## src/rtl/word_serializer.sv

```systemverilog
// LSB-first word serializer. Each accepted word is shifted out over WIDTH cycles.
// A new word can be accepted on the last bit's cycle, so words can run back-to-back with no gap.
module word_serializer #(
    parameter int WIDTH = 8
) (
    input  logic             t_clk,
    input  logic             r,
    input  logic [WIDTH-1:0] in_data,
    input  logic             in_valid,
    output logic             in_ready,
    output logic             ser_out,
    output logic             sow,
    output logic             last,
    output logic             busy
);

    localparam int CW = $clog2(WIDTH + 1);
    localparam logic [CW-1:0] LAST_CNT = CW'(WIDTH - 1);

    typedef enum logic {
        IDLE  = 1'b0,
        SHIFT = 1'b1
    } state_t;

    state_t           state_reg, state_next;
    logic [WIDTH-1:0] shift_reg, shift_next;
    logic [CW-1:0]    cnt_reg, cnt_next;
    logic             ser_out_reg, ser_out_next;
    logic             sow_reg, sow_next;
    logic             last_reg, last_next;
    logic             busy_reg, busy_next;
    logic             transfer;

    // last_reg is registered, so in_ready depends only on r and flops, never on in_valid.
    assign in_ready = !r && (state_reg == IDLE || last_reg);
    assign transfer = in_valid && in_ready;

    assign ser_out = ser_out_reg;
    assign sow     = sow_reg;
    assign last    = last_reg;
    assign busy    = busy_reg;

    always_ff @(posedge t_clk) begin
        if (r) begin
            state_reg   <= IDLE;
            shift_reg   <= '0;
            cnt_reg     <= '0;
            ser_out_reg <= 1'b0;
            sow_reg     <= 1'b0;
            last_reg    <= 1'b0;
            busy_reg    <= 1'b0;
        end else begin
            state_reg   <= state_next;
            shift_reg   <= shift_next;
            cnt_reg     <= cnt_next;
            ser_out_reg <= ser_out_next;
            sow_reg     <= sow_next;
            last_reg    <= last_next;
            busy_reg    <= busy_next;
        end
    end

    always_comb begin
        state_next = state_reg;
        shift_next = shift_reg;
        cnt_next   = cnt_reg;
        case (state_reg)
            IDLE: begin
                if (transfer) begin
                    state_next = SHIFT;
                    shift_next = in_data;
                    cnt_next   = '0;
                end
            end
            SHIFT: begin
                if (last_reg) begin
                    if (transfer) begin
                        shift_next = in_data;
                        cnt_next   = '0;
                    end else begin
                        state_next = IDLE;
                        shift_next = '0;
                        cnt_next   = '0;
                    end
                end else begin
                    shift_next = shift_reg >> 1;
                    cnt_next   = cnt_reg + 1'b1;
                end
            end
            default: begin
                state_next = IDLE;
                shift_next = '0;
                cnt_next   = '0;
            end
        endcase

        // Outputs are precomputed from next-state values so the registered copies line up with the bit on the wire.
        busy_next    = (state_next == SHIFT);
        ser_out_next = busy_next && shift_next[0];
        sow_next     = busy_next && (cnt_next == '0);
        last_next    = busy_next && (cnt_next == LAST_CNT);
    end

endmodule

```

## config.mk

```make
export PLATFORM = asap7
export DESIGN_NAME = word_serializer
export DESIGN_NICKNAME = d
export VERILOG_FILES = /design/src/rtl/word_serializer.sv
export SDC_FILE = /design/constraint.sdc
export NUM_CORES = 1
export LEC_CHECK = 0
export ABC_AREA = 1
export BUFFER_PORTS_ARGS = -buffer_cell BUFx4_ASAP7_75t_R
export CAP_MARGIN = 20
export CELL_PAD_IN_SITES_DETAIL_PLACEMENT = 0
export CELL_PAD_IN_SITES_GLOBAL_PLACEMENT = 2
export CORE_UTILIZATION = 37
export CORNER = WC
export CTS_CLUSTER_SIZE = 25
export DETAILED_ROUTE_END_ITERATION = 16
export GPL_TIMING_DRIVEN = 0
export HOLD_SLACK_MARGIN = 3.0
export MAX_ROUTING_LAYER = M5
export PLACE_DENSITY_LB_ADDON = 0.1
export SYNTH_ARGS = -nofsm -noshare
export SYNTH_HDL_FRONTEND = slang
export SYNTH_SLANG_ARGS = --single-unit
```

## constraint.sdc

```tcl
# times in ps, capacitances in fF
create_clock -name t_clk -period 730 [get_ports t_clk]
set_clock_uncertainty 10 [all_clocks]
set_input_delay 73 -clock t_clk [delete_from_list [all_inputs] [get_ports t_clk]]
set_output_delay 73 -clock t_clk [all_outputs]
set_load 5 [all_outputs]
```

==> results of run 1 <==
[cells in the mapped netlist (all sizes together)]
library cell	instances
BUF	4
AND3	1
NAND2	9
AOI21	11
XNOR2	1
NOR3	2
AO22	1
INV	20
NAND3	2
AO21	1
OA21	1
AND2	2
AOI22	7
OAI21	6
DFFHQN	15
NOR2	10
[layer usage]
metal,vias up,GRT usage
M7,-,-
M6,0,-
M5,0,0.0130
M4,7,0.0148
M3,30,0.0766
M2,382,0.106
M1,330,-
[layout by cell type (no fill, tap or decap)]
cell      synthesis  routed
INVx1            17      17
DFFHQNx1         15      15
BUFx4             0      14
AOI21x1          11      11
NAND2x1           9       9
NOR2x1            8       8
AOI22x1           7       7
BUFx2             2       6
OAI21x1           6       6
BUFx3             2       2
NOR3x1            2       2
NAND3x1           2       2
NOR2x2            2       2
AND2x2            2       2
INVx5             1       1
INVx2             1       1
AND3x1            1       1
AO21x1            1       1
OA21x2            1       1
XNOR2x2           1       1
INVx3             1       1
AO22x1            1       1
[layout make-up]
| cell class | instances | area share |
|---|---|---|
| Inverter | 20 | 0.0663 |
| Sequential cell | 15 | 0.297 |
| Timing Repair Buffer | 14 | 0.0970 |
| Buffer | 4 | 0.0218 |
| Clock buffer | 4 | 0.0198 |
| Multi-Input combinational cell | 54 | 0.419 |
| Tap cell | 40 | 0.0792 |
[power breakdown]
group	internal (W)	switching, W	total, W
Combinational	0.00000363	0.00000521	0.00000896
Sequential	0.0000202	0.000000664	0.0000209
Clock	0.00000433	0.00000597	0.0000103
[worst max-delay path by stage]
stage	end	slack (ps)	depth (start not counted)
2_1_floorplan	last	319	6
3_3_place_gp	last	332	7
3_5_place_dp	last	334	7
4_1_cts	last	331	7
5_1_grt	last	318	7
6_report	last	340	7
[worst max-delay path: stages, from the launching register on]
cell and delay [ps]:
DFFHQNx1 124, INVx5 25, AOI21x1 21, AOI21x1 81
AOI21x1 51, NOR2x2 28, INVx3 15, NOR2x2 14
[cell families after synthesis]
family,count (synthesis),share of synthesized area
simple gates,26,0.227
flops,15,0.369
xor+xnor,1,0.0135
buf+inv,24,0.110
compound gates,27,0.281
[through the flow]
stage	hold slack [ps]	util	worst slack, ps	area, um^2
finish	18.7	0.486	340	14.7
global route	15.4	0.486	318	14.7
CTS	18.2	0.486	331	14.7
detailed placement	88.3	0.476	334	14.4
global placement	88.5	0.476	332	14.4
floorplan	72.5	-	319	11.8
==> results.json, run 1 <==
{
  "reg2reg_to": "last",
  "grt_pass1_wl_um": 319,
  "fmax_mhz": 2560,
  "cts_tree": "done",
  "drt-initial-drc-count": 8,
  "dp_hpwl_um": 143,
  "nets": 123,
  "numCtsBuffers": 3,
  "largest_reg_flops": 7,
  "gp_congestion": 0.520,
  "ir_worst_vdd_mv": 1.26,
  "cts-root-buf": "BUFx2",
  "cts_max_path_buffers": 2,
  "post-route-period-util": 0.535,
  "grt_use_total": 0.0557,
  "wl_m3_um": 82,
  "slew_viol_final": 0,
  "dr.pass1.iters": 2,
  "ys_types": 21,
  "viasPerCell": 4.96,
  "final-seq-area_um2": 4.37,
  "p_per_area_nw_per_um2": 2720,
  "hp-class": "primary input to flop",
  "highest_layer": "M5",
  "finalSetupViolations": 0,
  "cp-start-kind": "flop",
  "core_um2": 30.3,
  "required_ps": 766,
  "num_vias": 749,
  "fin_crit_ps": 390,
  "ant_nets": 0,
  "finalSetupTns_ps": 0,
  "hold_buffers": 0,
  "synth_area_per_cell_um2": 0.127,
  "finalNonFillerCells": 151,
  "reg2reg_depth": 7,
  "total_power_w": 0.0000401,
  "std_cell_rows": 20,
  "synth_top_area_share": 0.369,
  "cp-startpoint": "busy",
  "chipWidth_um": 7.66,
  "hp-start": "r",
  "p_leak_nw": 164,
  "synth_area_leaders": "DFFHQNx1, AOI21x1, AOI22x1",
  "maxCapViolCount": 0,
  "syn_to_final_growth_pct": 24.4,
  "critical_path_class": "flop to flop",
  "mappedNetlistArea_um2": 11.8,
  "min_to": "cnt_reg[1]",
  "max_slew_margin": 0.499,
  "cts.clk_slew.worst_paths_ps": 40,
  "start_util": 0.390,
  "numPortBuffers": 14,
  "reg2reg_slack_ps": 340,
  "wirelength_m2_um": 86,
  "multiInputGateArea_um2": 6.17,
  "routed_wl_um": 184,
  "grt.overflow.total": 0,
  "dp_cells": 147,
  "io_pins": 16,
  "layout-drive-gt1-share": 0.279,
  "n_antenna_cell": 0,
  "fillCellCount": 175,
  "clock-sinks": 15,
  "wl_m4_um": 11,
  "final_hold_viol_count": 0,
  "postSynthCellCount": 93,
  "critical_path_arrival_ps": 426,
  "critPathMaxFanout": 10,
  "cts.htree.levels": 1,
  "die_y_um": 7.66,
  "drt-wirelength-per-cell_um": 1.22,
  "synth_top_cell_by_area": "DFFHQNx1",
  "ys_seq_area_frac": 0.369,
  "cts_setup_buffers": 0,
  "min_delay_path_depth": 2,
  "die_area_um2": 58.6,
  "tightestPinTransition_ps": 160,
  "ctsResizeCount": 0,
  "synth_fp_nets": 104,
  "ys_warn_count": 1,
  "drt_drc_violations_left": 0,
  "reg2reg_from": "busy",
  "ys_ff_latch": 15,
  "grt_max_degree": 11,
  "status": "finished, final reports clean",
  "end_kind": "flop",
  "clock_latency_ps": 62,
  "grt_pass1_vias": 767,
  "rsz0062_at_grt": "false"
}
Note: power is estimated with default switching activity, not from simulation.
==> inputs of run 2 (changes only) <==
CORE_UTILIZATION = 31   (was 37)
clock period = 330 ps   (was 730 ps; I/O delays follow)
==> run 2 against run 1 <==
Net effect: largest cell class unchanged; cell area rose by 14%; worst hold slack improved by 5.3 ps; die area rose by 14%; via count rose by 14%; worst setup slack got worse by 340 ps; critical path type unchanged; wire length rose by 15%; the flow now finishes with violations (negative setup slack); core utilization fell by 2.4 points.
==> results.json, run 2 (synthesis gave the netlist of run 1 again) <==
{
  "fin_hold_ws_ps": 23.9,
  "critical_path_class": "flop to flop",
  "dr.pass1.iters": 2,
  "drt-wirelength-per-cell_um": 1.20,
  "fmax_mhz": 3020,
  "finalSetupViolations": 3,
  "tightestPinTransition_ps": 94.9,
  "rsz0062_at_grt": "true",
  "grt_pass1_vias": 864,
  "max_slew_margin": 0.703,
  "cts_tree": "done",
  "grt_pass1_wl_um": 365,
  "cts-root-buf": "BUFx2",
  "multiInputGateArea_um2": 6.23,
  "start_util": 0.327,
  "layout_setup_ws_ps": -0.987,
  "hp-class": "primary input to flop",
  "cp-start-kind": "flop",
  "final_hold_viol_count": 0,
  "core_um2": 36.2,
  "grt.overflow.total": 0,
  "cts_max_path_buffers": 2,
  "p_sw_frac": 0.296,
  "finalNonFillerCells": 176,
  "p_leak_nw": 199,
  "p_sw_w": 0.0000278,
  "violations": "negative setup slack",
  "maxCapViolCount": 0,
  "critical_path_arrival_ps": 364,
  "cts.htree.levels": 1,
  "cts.clk_slew.worst_paths_ps": 43,
  "slew_viol_final": 0,
  "fin_crit_ps": 331,
  "layout_commonest_cell": "BUFx2",
  "chipWidth_um": 8.18,
  "ir_worst_vdd_mv": 1.26,
  "grt_max_degree": 10,
  "clock-sinks": 15,
  "std_cell_rows": 22,
  "p_per_area_nw_per_um2": 5610,
  "final-seq-area_um2": 4.37,
  "nets": 144,
  "die_y_um": 8.18,
  "numCtsBuffers": 3,
  "ant_nets": 0,
  "final_core_util": 0.462,
  "die_area_um2": 66.9,
  "finalSetupTns_ps": -1.77,
  "clock_latency_ps": 64,
  "seq_power_share": 0.487,
  "largest_reg_flops": 7,
  "routed_wl_um": 212,
  "n_antenna_cell": 0,
  "numPortBuffers": 14,
  "dp_cells": 151,
  "fillCellCount": 217,
  "grt_use_total": 0.0577,
  "end_kind": "flop",
  "layout_common_cells": "BUFx2, INVx1, DFFHQNx1, BUFx4, AOI21x1",
  "drt_drc_violations_left": 0,
  "num_vias": 851,
  "io_pins": 16,
  "required_ps": 363,
  "pwr-share-comb": 0.267,
  "layout-drive-gt1-share": 0.417,
  "clockPowerShare": 0.246,
  "gp_congestion": 0.507,
  "post-route-period-util": 1.00,
  "p_int_w": 0.0000659,
  "status": "complete, but fails checks",
  "viasPerCell": 4.84,
  "drt-initial-drc-count": 16,
  "critPathMaxFanout": 6,
  "dp_hpwl_um": 155,
  "syn_to_final_growth_pct": 41.4
}
## run 2: cell types whose count changed in the layout (fill, tap and decap cells not counted), sizes merged
cell,change
BUF,+21
## run 2: what timing repair did
| item | CTS | global route |
|---|---|---|
| pin swaps | 2 | 5 |
| setup buffers | 9 | 3 |
| hold buffers | 9 | 0 |
| resized for setup | 6 | 1 |
| hold endpoints to repair | 9 | 0 |
| setup endpoints to repair | 14 | 10 |
## run 2: critical path, stage by stage, from the launching register on
cell      delay, ps
DFFHQNx1         87
BUFx3            40
INVx5            14
AOI21x1          18
AOI21x1          47
BUFx3            54
NAND2x1          19
AOI21x1          18
## run 2: final cells by class
class,instances,area share
Multi-Input combinational cell,54,0.372
Buffer,4,0.0226
Inverter,20,0.0601
Timing Repair Buffer,35,0.190
Tap cell,44,0.0767
Sequential cell,15,0.261
Clock buffer,4,0.0174
## run 2: through the flow
step           setup WS [ps]  instance area (um^2)  total power, W
3_5_place_dp           -67.3                  14.6       0.0000678
2_1_floorplan          -80.2                  11.9       0.0000624
6_report              -0.987                  16.7       0.0000939
4_1_cts               -0.874                  16.4       0.0000939
5_1_grt                -16.9                  16.7       0.0000973
3_3_place_gp           -72.3                  14.6       0.0000678
## run 2: layer usage
| metal | global-route usage | up-vias | routed length (um) |
|---|---|---|---|
| M7 | - | - | 0 |
| M6 | - | 0 | 0 |
| M5 | 0.0221 | 0 | 11 |
| M4 | 0.0149 | 12 | 10 |
| M3 | 0.0763 | 27 | 89 |
| M2 | 0.105 | 440 | 102 |
| M1 | - | 372 | - |
## run 2: power groups by stage
stage / clock network (W) / registers (W) / logic (W)
6_report: 0.0000231 / 0.0000457 / 0.0000251
5_1_grt: 0.0000253 / 0.0000458 / 0.0000263
4_1_cts: 0.0000240 / 0.0000457 / 0.0000241
3_5_place_dp: 0 / 0.0000478 / 0.0000200
3_3_place_gp: 0 / 0.0000478 / 0.0000200
2_1_floorplan: 0 / 0.0000477 / 0.0000147
## run 2: worst paths after layout
path                 from            to  slack [ps]  depth (start not counted)
max                  busy  shift_reg[3]          -1                          7
min            in_data[7]  shift_reg[7]          24                          3
max reg2reg          busy  shift_reg[3]          -1                          7
min reg2reg  shift_reg[1]       ser_out          86                          3
==> inputs of run 3 (changes only) <==
CORE_UTILIZATION = 35   (was 31)
clock period = 315 ps   (was 330 ps; I/O delays follow)
==> run 3 against run 2 <==
Net effect: the flow still finishes with violations (negative setup slack); die area decreased by 8.7%; register-to-register slack worse by 13 ps; clock power is 3% higher; sequential cell count is the same; sequential share of layout area fell by 0.40 points; total power grew 5.2%; critical path depth is 1 higher; worst setup slack lost 13 ps; non-clock buffer count stayed put; largest power group unchanged; highest routed layer unchanged.
==> results.json, run 3 (synthesis gave the netlist of run 1 again) <==
{
  "die_area_um2": 61.1,
  "chipWidth_um": 7.82,
  "layout_common_cells": "BUFx2, INVx1, DFFHQNx1, BUFx4, AOI21x1",
  "post-route-period-util": 1.05,
  "tightestPinTransition_ps": 89.4,
  "grt_pass1_vias": 793,
  "ir_worst_vdd_mv": 2.99,
  "num_vias": 844,
  "finalSetupViolations": 10,
  "layout-drive-gt1-share": 0.417,
  "wl_m3_um": 84,
  "numPortBuffers": 14,
  "numCtsBuffers": 3,
  "p_per_area_nw_per_um2": 5810,
  "clock-sinks": 15,
  "slew_viol_final": 0,
  "wl_m4_um": 12,
  "p_leak_nw": 205,
  "dr.pass1.iters": 2,
  "largest_reg_flops": 7,
  "cts_max_path_buffers": 2,
  "grt_use_total": 0.0606,
  "fmax_mhz": 3040,
  "io_pins": 16,
  "required_ps": 348,
  "dp_hpwl_um": 146,
  "routed_wl_um": 202,
  "cts-root-buf": "BUFx2",
  "grt.overflow.total": 0,
  "total_power_w": 0.0000988,
  "finalSetupTns_ps": -99.2,
  "critical_path_class": "flop to flop",
  "violations": "negative setup slack",
  "critPathBufInv": 3,
  "cts.clk_slew.worst_paths_ps": 42,
  "die_y_um": 7.82,
  "clock_latency_ps": 63,
  "crit_top_cell": "AOI21x1",
  "drt-initial-drc-count": 30,
  "max_slew_margin": 0.721,
  "nets": 144,
  "layout_setup_ws_ps": -14.5,
  "gp_congestion": 0.506,
  "layout_commonest_cell": "BUFx2",
  "final_core_util": 0.519,
  "critPathMaxFanout": 5,
  "syn_to_final_growth_pct": 43.6,
  "worst_path_max_delay_cell": "DFFHQNx1",
  "cts_tree": "done",
  "hp-class": "primary input to flop",
  "fin_hold_ws_ps": 19.3,
  "n_antenna_cell": 0,
  "ant_nets": 0,
  "cp-start-kind": "flop",
  "cts.htree.levels": 1,
  "critical_path_arrival_ps": 362,
  "cp_cell_sequence": "BUFx6f > INVx5 > AOI21x1 > AOI21x1 > AOI21x1 > NOR2x2 > INVx3 > NOR2x2",
  "fin_crit_ps": 329,
  "end_kind": "flop",
  "max_stage_delay_ps": 95,
  "drt-wirelength-per-cell_um": 1.16,
  "grt_max_degree": 11,
  "cp_top_family": "compound AO/OA/AOI/OAI gates",
  "maxCapViolCount": 0,
  "std_cell_rows": 21,
  "wirelength_m2_um": 95,
  "core_um2": 32.8,
  "status": "complete, but fails checks",
  "grt_pass1_wl_um": 341,
  "final_hold_viol_count": 0,
  "start_util": 0.361,
  "drt_drc_violations_left": 0,
  "viasPerCell": 4.85,
  "rsz0062_at_grt": "true"
}
## run 3: worst register-to-register path, delay by kind of cell (launching register included)
family                 cells  stage delay [ps]
AOI/OAI and AO/OA          3              100
DFF                        1               95
buffers and inverters      3               64
and+or+nand+nor            2               41
## run 3: power by group
part           internal, W  switching (W)  total [W]
registers        0.0000467     0.00000111  0.0000478
clock network    0.0000100      0.0000138  0.0000239
logic            0.0000129      0.0000140  0.0000271
## run 3: layout make-up
type	count	area, um^2
Clock buffer	4	0.292
Sequential cell	15	4.37
Fill cell	201	15.8
Inverter	20	0.991
Multi-Input combinational cell	54	6.36
Buffer	4	0.379
Tap cell	42	1.22
Timing Repair Buffer	35	3.38
## run 3: per-layer routing
metal,GRT usage,vias to the layer above,part of all wire
M1,-,371,-
M2,0.114,437,0.47
M3,0.0760,28,0.42
M4,0.0181,8,0.059
M5,0.0231,0,0.050
M6,-,0,0
M7,-,-,0
## run 3: stage by stage
stage | area [um^2] | std cells | worst slack, ps
after CTS | 16.2 | 167 | -21.2
after global routing | 17.0 | 174 | -28.9
after detailed placement | 14.7 | 149 | -80.7
final | 17.0 | 174 | -14.5
after global placement | 14.7 | 149 | -82.8
after floorplan | 12.0 | 93 | -95.2
## run 3: what timing repair did
action / in CTS / in global routing
hold endpoints to repair: 9 / 0
setup buffers: 5 / 7
hold buffers: 9 / 0
resized for setup: 5 / 2
pin swaps: 9 / 6
endpoints found under the setup margin: 15 / 15
## run 3: worst paths after layout
path | from | to | slack, ps | cells past startpoint
setup / recovery | busy | last | -14 | 8
hold / removal | r | cnt_reg[1] | 19 | 4
setup reg to reg | busy | last | -14 | 8
hold reg to reg | shift_reg[1] | ser_out | 83 | 3
